--- config.mk ---
export PLATFORM = asap7
export DESIGN_NAME = l1_cache_ctrl
export DESIGN_NICKNAME = d
export VERILOG_FILES = /design/src/rtl/l1_cache_ctrl.sv
export SDC_FILE = /design/constraint.sdc
export NUM_CORES = 2
export LEC_CHECK = 0
export ABC_AREA = 1
export BUFFER_PORTS_ARGS = -buffer_cell BUFx2_ASAP7_75t_R
export CAP_MARGIN = 15
export CELL_PAD_IN_SITES_DETAIL_PLACEMENT = 1
export CELL_PAD_IN_SITES_GLOBAL_PLACEMENT = 2
export CORE_ASPECT_RATIO = 1.4
export CORE_MARGIN = 1
export CORE_UTILIZATION = 39
export CORNER = TC
export CTS_CLUSTER_DIAMETER = 8
export CTS_CLUSTER_SIZE = 16
export DETAILED_ROUTE_END_ITERATION = 7
export HOLD_SLACK_MARGIN = 2.0
export PLACE_DENSITY = 0.81
export SLEW_MARGIN = 20
export SYNTH_ARGS = -nofsm -noshare
export SYNTH_HDL_FRONTEND = slang
export SYNTH_SLANG_ARGS = --single-unit
--- constraint.sdc ---
# times in ps, capacitances in fF
create_clock -name clk -period 460 [get_ports clk]
set_input_delay 46 -clock clk [delete_from_list [all_inputs] [get_ports clk]]
set_output_delay 46 -clock clk [all_outputs]
set_load 10 [all_outputs]
--- src/rtl/l1_cache_ctrl.sv ---
// -----------------------------------------------------------------------------
// l1_cache_ctrl
//
// Blocking, write-back, write-allocate controller for a direct-mapped L1 with
// 64 lines of 32-bit data. Each line also has a 4-bit tag, a valid bit and a
// dirty bit. One FSM (IDLE, COMPARE, WRITEBACK, ALLOCATE) sequences three
// things: hit service, writeback of a dirty victim, and line refill.
//
// Handshakes:
//   cpu side : the CPU holds cpu_req (with we/addr/wdata) until it sees
//              cpu_ready. cpu_ready is a one-cycle pulse. cpu_req is only
//              sampled in IDLE.
//   mem side : mem_req is held, with stable mem_we/mem_addr/mem_wdata, until
//              mem_ack is sampled high. mem_ack is ignored while mem_req = 0.
//              Refill data on mem_rdata is taken in the ack cycle.
//
// Ports:
//   clk, reset                 single clock, synchronous active-high reset
//   cpu_req/we/addr/wdata      CPU request (addr = {tag, index})
//   cpu_ready, cpu_rdata       completion pulse and read data (rdata holds)
//   mem_req/we/addr/wdata      memory request (we=1 writeback, we=0 refill)
//   mem_ack, mem_rdata         memory completion and refill data
//   dbg_state                  current FSM state, for observation
//   hit_count, miss_count      performance counters (L1_PERF_CNT_EN only)
//
// Build option:
//   L1_PERF_CNT_EN  adds the hit_count/miss_count outputs. A hit is counted
//                   only on the first-pass compare; the compare that follows
//                   a refill is not counted.
// -----------------------------------------------------------------------------
module l1_cache_ctrl #(
    parameter int  MM_BLOCK_COUNT = 1024,
    parameter int  L1_BLOCK_COUNT = 64,
    parameter int  DATA_WIDTH     = 32,
    localparam int AW             = $clog2(MM_BLOCK_COUNT),
    localparam int IW             = $clog2(L1_BLOCK_COUNT),
    localparam int TAG_BITS       = AW - IW
) (
    input  logic                  clk,
    input  logic                  reset,
    input  logic                  cpu_req,
    input  logic                  cpu_we,
    input  logic [AW-1:0]         cpu_addr,
    input  logic [DATA_WIDTH-1:0] cpu_wdata,
    output logic                  cpu_ready,
    output logic [DATA_WIDTH-1:0] cpu_rdata,
    output logic                  mem_req,
    output logic                  mem_we,
    output logic [AW-1:0]         mem_addr,
    output logic [DATA_WIDTH-1:0] mem_wdata,
    input  logic                  mem_ack,
    input  logic [DATA_WIDTH-1:0] mem_rdata,
`ifdef L1_PERF_CNT_EN
    output logic [31:0]           hit_count,
    output logic [31:0]           miss_count,
`endif
    output logic [2:0]            dbg_state
);

    typedef enum logic [2:0] {
        IDLE      = 3'd0,
        COMPARE   = 3'd1,
        WRITEBACK = 3'd2,
        ALLOCATE  = 3'd3
    } state_t;

    state_t state;

    // Line storage
    logic [DATA_WIDTH-1:0] data_mem [L1_BLOCK_COUNT];
    logic [TAG_BITS-1:0]   tag_mem  [L1_BLOCK_COUNT];
    logic [L1_BLOCK_COUNT-1:0] valid_bits;
    logic [L1_BLOCK_COUNT-1:0] dirty_bits;

    // Latched request
    logic [AW-1:0]         req_addr;
    logic                  req_we;
    logic [DATA_WIDTH-1:0] req_wdata;

    logic [IW-1:0]       req_idx;
    logic [TAG_BITS-1:0] req_tag;
    logic                hit;
    logic                victim_dirty;
    logic                mem_done;

    assign req_idx      = req_addr[IW-1:0];
    assign req_tag      = req_addr[AW-1:IW];
    assign hit          = valid_bits[req_idx] && (tag_mem[req_idx] == req_tag);
    assign victim_dirty = valid_bits[req_idx] && dirty_bits[req_idx];
    // An ack only counts while a request is actually outstanding.
    assign mem_done     = mem_req && mem_ack;
    assign dbg_state    = state;

`ifdef L1_PERF_CNT_EN
    // Set when COMPARE is re-entered after a refill, so that hit is not counted.
    logic refill_pass;
`endif

    always_ff @(posedge clk) begin
        if (reset) begin
            state      <= IDLE;
            cpu_ready  <= 1'b0;
            cpu_rdata  <= '0;
            mem_req    <= 1'b0;
            mem_we     <= 1'b0;
            mem_addr   <= '0;
            mem_wdata  <= '0;
            req_addr   <= '0;
            req_we     <= 1'b0;
            req_wdata  <= '0;
            valid_bits <= '0;
            dirty_bits <= '0;
            for (int i = 0; i < L1_BLOCK_COUNT; i++) begin
                data_mem[i] <= '0;
                tag_mem[i]  <= '0;
            end
`ifdef L1_PERF_CNT_EN
            refill_pass <= 1'b0;
            hit_count   <= '0;
            miss_count  <= '0;
`endif
        end else begin
            cpu_ready <= 1'b0;

            case (state)
                IDLE: begin
                    if (cpu_req) begin
                        req_addr  <= cpu_addr;
                        req_we    <= cpu_we;
                        req_wdata <= cpu_wdata;
                        state     <= COMPARE;
                    end
                end

                COMPARE: begin
                    if (hit) begin
                        if (req_we) begin
                            data_mem[req_idx]   <= req_wdata;
                            dirty_bits[req_idx] <= 1'b1;
                        end else begin
                            cpu_rdata <= data_mem[req_idx];
                        end
                        cpu_ready <= 1'b1;
                        state     <= IDLE;
`ifdef L1_PERF_CNT_EN
                        if (!refill_pass) begin
                            hit_count <= hit_count + 32'd1;
                        end
                        refill_pass <= 1'b0;
`endif
                    end else begin
                        // Memory outputs are set up here so that mem_req
                        // is registered and stable from its first cycle.
                        mem_req <= 1'b1;
`ifdef L1_PERF_CNT_EN
                        miss_count <= miss_count + 32'd1;
`endif
                        if (victim_dirty) begin
                            mem_we    <= 1'b1;
                            mem_addr  <= {tag_mem[req_idx], req_idx};
                            mem_wdata <= data_mem[req_idx];
                            state     <= WRITEBACK;
                        end else begin
                            mem_we   <= 1'b0;
                            mem_addr <= req_addr;
                            state    <= ALLOCATE;
                        end
                    end
                end

                WRITEBACK: begin
                    if (mem_done) begin
                        // mem_req stays high and moves straight to the refill.
                        dirty_bits[req_idx] <= 1'b0;
                        mem_we              <= 1'b0;
                        mem_addr            <= req_addr;
                        state               <= ALLOCATE;
                    end
                end

                ALLOCATE: begin
                    if (mem_done) begin
                        data_mem[req_idx]   <= mem_rdata;
                        tag_mem[req_idx]    <= req_tag;
                        valid_bits[req_idx] <= 1'b1;
                        dirty_bits[req_idx] <= 1'b0;
                        mem_req             <= 1'b0;
                        state               <= COMPARE;
`ifdef L1_PERF_CNT_EN
                        refill_pass <= 1'b1;
`endif
                    end
                end

                default: begin
                    mem_req <= 1'b0;
                    state   <= IDLE;
                end
            endcase
        end
    end

endmodule

==> results.tsv <==
stage	metric	value	unit
cells_and_area	final_cell_mix	AO21x1 (2853), DFFHQNx1 (2553), OAI21x1 (2372)	
worst_setup_path	crit_path_max_incr_delay	68	ps
worst_setup_path	reg2reg_slack	-147	ps
worst_setup_path	rr_worst_depth	16	
cells_and_area	final_common_cell	AO21x1	
worst_setup_path	crit_arrival	722	ps
worst_setup_path	start_kind	flop	
status	violations	slew limit, setup timing	
placed_design	dp_cells	14740	
floorplan	die_width	59.34	µm
hold_path	min-delay-start	mem_rdata[23]	
cts	h-tree-depth	4	
pwr	pwr-share-clk	41.6	%
routing	via_per_inst	8.774	
routing	drtPass1Iterations	5	
sta	worst_pin_slew	342.6	ps
pwr	powerDensity	8173	nW/µm²
floorplan	pin_count	159	
logic_synthesis	yosysUniqueCellTypes	39	
cts	clk_path_buf_depth	4	
status	run_status	finished, violations left	
worst_setup_path	crit_family	compound AO/OA/AOI/OAI gates	
cts	cts_num_sinks	2560	
pwr	power.leakage	2015	nW
cts	clk_latency	136	ps
placed_design	dp.final_hpwl	41540	µm
worst_setup_path	r2r_end	cpu_rdata[6]$_SDFFE_PP0P_	
routing	wirelength	58930	µm
floorplan	die_y	82.28	µm
worst_setup_path	crit_path_max_fanout	89	
cts	cts_tree	built	
floorplan	rows	297	
global_routing	grt_start_max_net_pins	172	
placed_design	numPortBuffers	157	
hold_path	hold_class	in2reg	
sta	period_minus_slack	606.8	ps
sta	tns	-255848	ps
routing	drc_errors	0	
routing	postRouteAntennaNets	0	
global_routing	overflow	0	
pwr	p_int	0.01191	W
worst_setup_path	crit_required	576	ps
placed_design	pre_cts_slack	-115.4	ps
pwr	power_switching	0.004353	W
cts	cts_buffers	191	
hold_path	min_to	data_mem[11][23]$_SDFFCE_PN0P_	
logic_synthesis	synth-seq-cells	2560	
pwr	sw_frac_of_total	26.76	%
cells_and_area	final_cells	15320	
routing	drt_iter0_drc	2249	
cells_and_area	diodes	0	
sta	fmax	1.648	GHz
worst_setup_path	path_buf_inv	6	
pwr	seq_power_share	41.0	%
cts	clk_pin_slew	14	ps
worst_setup_path	cp_slowest_cell	DFFHQNx3	
global_routing	grt_pass1_wl	81330	µm
worst_setup_path	path_class	reg2reg	
sta	rsz0062_at_grt	yes	
placed_design	place_congestion	0.6083	
pwr	combPwrFrac	17.4	%
global_routing	grt_usage	13.87	%
sta	period_share	131.9	%
cts	cts_root_buffer	BUFx16f	
sta	hold_viol	0	
cells_and_area	drive_gt1_share	16.75	%
pwr	peakVddDrop	4984	µV
cells_and_area	nNetsFinal	14470	
floorplan	start_util	39.07	%
job	max_cap_violations	0	
logic_synthesis	yosysSeqAreaShare	41.58	%
sta	slew_headroom	-7.078	%
worst_setup_path	crit_path_end_kind	flop	
routing	drt-wirelength-per-cell	3.847	µm
worst_setup_path	path_cells	BUFx12f > CKINVDCx16 > BUFx12f > BUFx6f > BUFx3 > BUFx10 > AO21x1 > AO21x1 > NAND2x1 > NAND2x1 > AO21x1 > AO21x1 > AO21x1 > NAND2x1 > OR3x1 > AND2x2	
logic_synthesis	yosysWarningCount	1	
floorplan	fp.coreArea	4594	µm²
global_routing	grt_pass1_vias	118700	
worst_setup_path	cp_common_cell	AO21x1	
sta	final.setup_skew	17.92	ps
routing	num_vias	134400	
logic_synthesis	synth.avg_cell_area	0.1295	µm²
sta	setup_viol	2191	
pwr	total_power	0.01627	W
sta	setup_ws	-146.8	ps
logic_synthesis	syn_nets	13940	
cells_and_area	fillCellCount	27450	
floorplan	die_area	4882	µm²
logic_synthesis	netlist_instances	13860	
hold_path	holdPathStages	6	
logic_synthesis	netlist_area	1795	µm²
sta	drv_slew	25	
cells_and_area	syn2layout_area_growth	10.86	%
-- worst reg2reg max path, stage by stage (launching register included) --
cell and delay [ps]:
DFFHQNx3 68, BUFx12f 27, CKINVDCx16 14, BUFx12f 38
BUFx6f 21, BUFx3 30, BUFx10 27, AO21x1 130
AO21x1 26, NAND2x1 16, NAND2x1 9, AO21x1 28
AO21x1 36, AO21x1 32, NAND2x1 36, OR3x1 30
AND2x2 19
-- worst max path at each step --
stage	start	to	cells after the start
after floorplan	flop	data_mem[30][10]$_SDFFCE_PN0P_	20
after global placement	flop	data_mem[2][17]$_SDFFCE_PN0P_	22
after detailed placement	flop	data_mem[2][12]$_SDFFCE_PN0P_	21
after CTS	flop	data_mem[2][3]$_SDFFCE_PN0P_	22
after global routing	flop	data_mem[9][6]$_SDFFCE_PN0P_	22
final	flop	cpu_rdata[6]$_SDFFE_PP0P_	16
-- power groups by stage --
stage / clock network, W / logic [W] / registers [W]
6_report: 0.00676 / 0.00284 / 0.00667
5_1_grt: 0.00696 / 0.00290 / 0.00666
4_1_cts: 0.00677 / 0.00277 / 0.00667
3_5_place_dp: 0 / 0.00270 / 0.00687
3_3_place_gp: 0 / 0.00270 / 0.00687
2_1_floorplan: 0 / 0.00195 / 0.00686
-- Yosys cell counts --
cell type	n	area (µm²)
BUFx3	367	32.11
AO31x2	5	1.166
NOR3x1	1	0.1604
AO22x1	1	0.1312
NAND3x2	1	0.2916
OA211x2	48	5.599
NAND3x1	42	6.736
AND2x2	142	12.42
OA21x2	115	11.74
AOI22x1	7	1.021
AO21x1	2885	252.4
AND4x1	9	0.9185
AOI221x1	1	0.2041
BUFx4f	16	1.866
INVx1	693	30.31
INVx4	2	0.1750
OR3x1	37	3.237
OR2x2	1	0.08748
OR4x1	64	6.532
BUFx2	913	66.56
OA22x2	9	1.312
BUFx12f	7	1.837
BUFx4	9	0.9185
OAI21x1	2372	276.7
OAI22x1	8	1.166
NOR2x1	272	23.79
AO32x1	258	30.09
AO221x1	8	1.166
OA221x2	1	0.2333
INVx2	3	0.1750
BUFx6f	23	3.353
BUFx5	5	0.5832
TIELOx1	1	0.04374
DFFHQNx1	2560	746.5
NAND2x2	60	8.748
AOI21x1	318	37.09
AOI211x1	9	1.575
AND3x1	160	14.00
NAND2x1	2427	212.3
-- registers in the layout, indices dropped and copies added (netlist names), 2 cells and up, named ones only --
name	cells
valid_bits	64
tag_mem	256
data_mem	2048
dirty_bits	64
mem_wdata	32
req_addr	10
mem_addr	10
cpu_rdata	32
dbg_state	2
req_wdata	32
-- area by class of cell --
type                       instances  area (µm²)  share of cell area, %
tap                              893       26.04                  1.308
timing repair buffer            1674       181.5                  9.119
clock buffer                     218       86.09                  4.326
tie                                1     0.04374               0.002198
sequential                      2560       746.7                  37.52
clock inverter                    11       2.362                 0.1187
timing repair inverter             1      0.1458               0.007326
multi-input combinational       9261       915.6                  46.01
inverter                         698       31.68                  1.592
-- stage by stage --
stage | hold slack, ps | instance area, µm² | util, %
finish | 37.69 | 1990 | 43.32
CTS | 2.157 | 1975 | 42.99
floorplan | 49.44 | 1800 | -
detailed placement | 50.97 | 1861 | 40.50
global placement | 50.44 | 1861 | 40.50
global route | 20.89 | 1990 | 43.32
-- timing repair --
item                                     CTS  global route
hold endpoints to repair                 431             0
hold buffers                             255             0
gates resized for setup                   83           170
setup buffers                             21            31
endpoints found under the setup margin  2191          2191
pin swaps                                 10             8
gates cloned                              11            31
-- routing by layer --
metal	wire [µm]	global-route usage [%]	up-vias	part of all wire, %
M1	-	-	47680	-
M2	20410	29.80	78800	35
M3	31470	31.56	7192	53
M4	5112	2.455	715	8.7
M5	1932	2.906	0	3.3
M6	0	0	0	0
M7	0	0	-	0
-- logic make-up (layout without fill, tap and decap cells) --
group	after synthesis	in the layout	synth area share [%]
buf+inv	2038	2602	7.681
other cells	1	1	0.002436
simple gates	3216	3216	16.11
flops	2560	2560	41.58
compound gates	6045	6045	34.62
(Power assumes the default switching activity.)
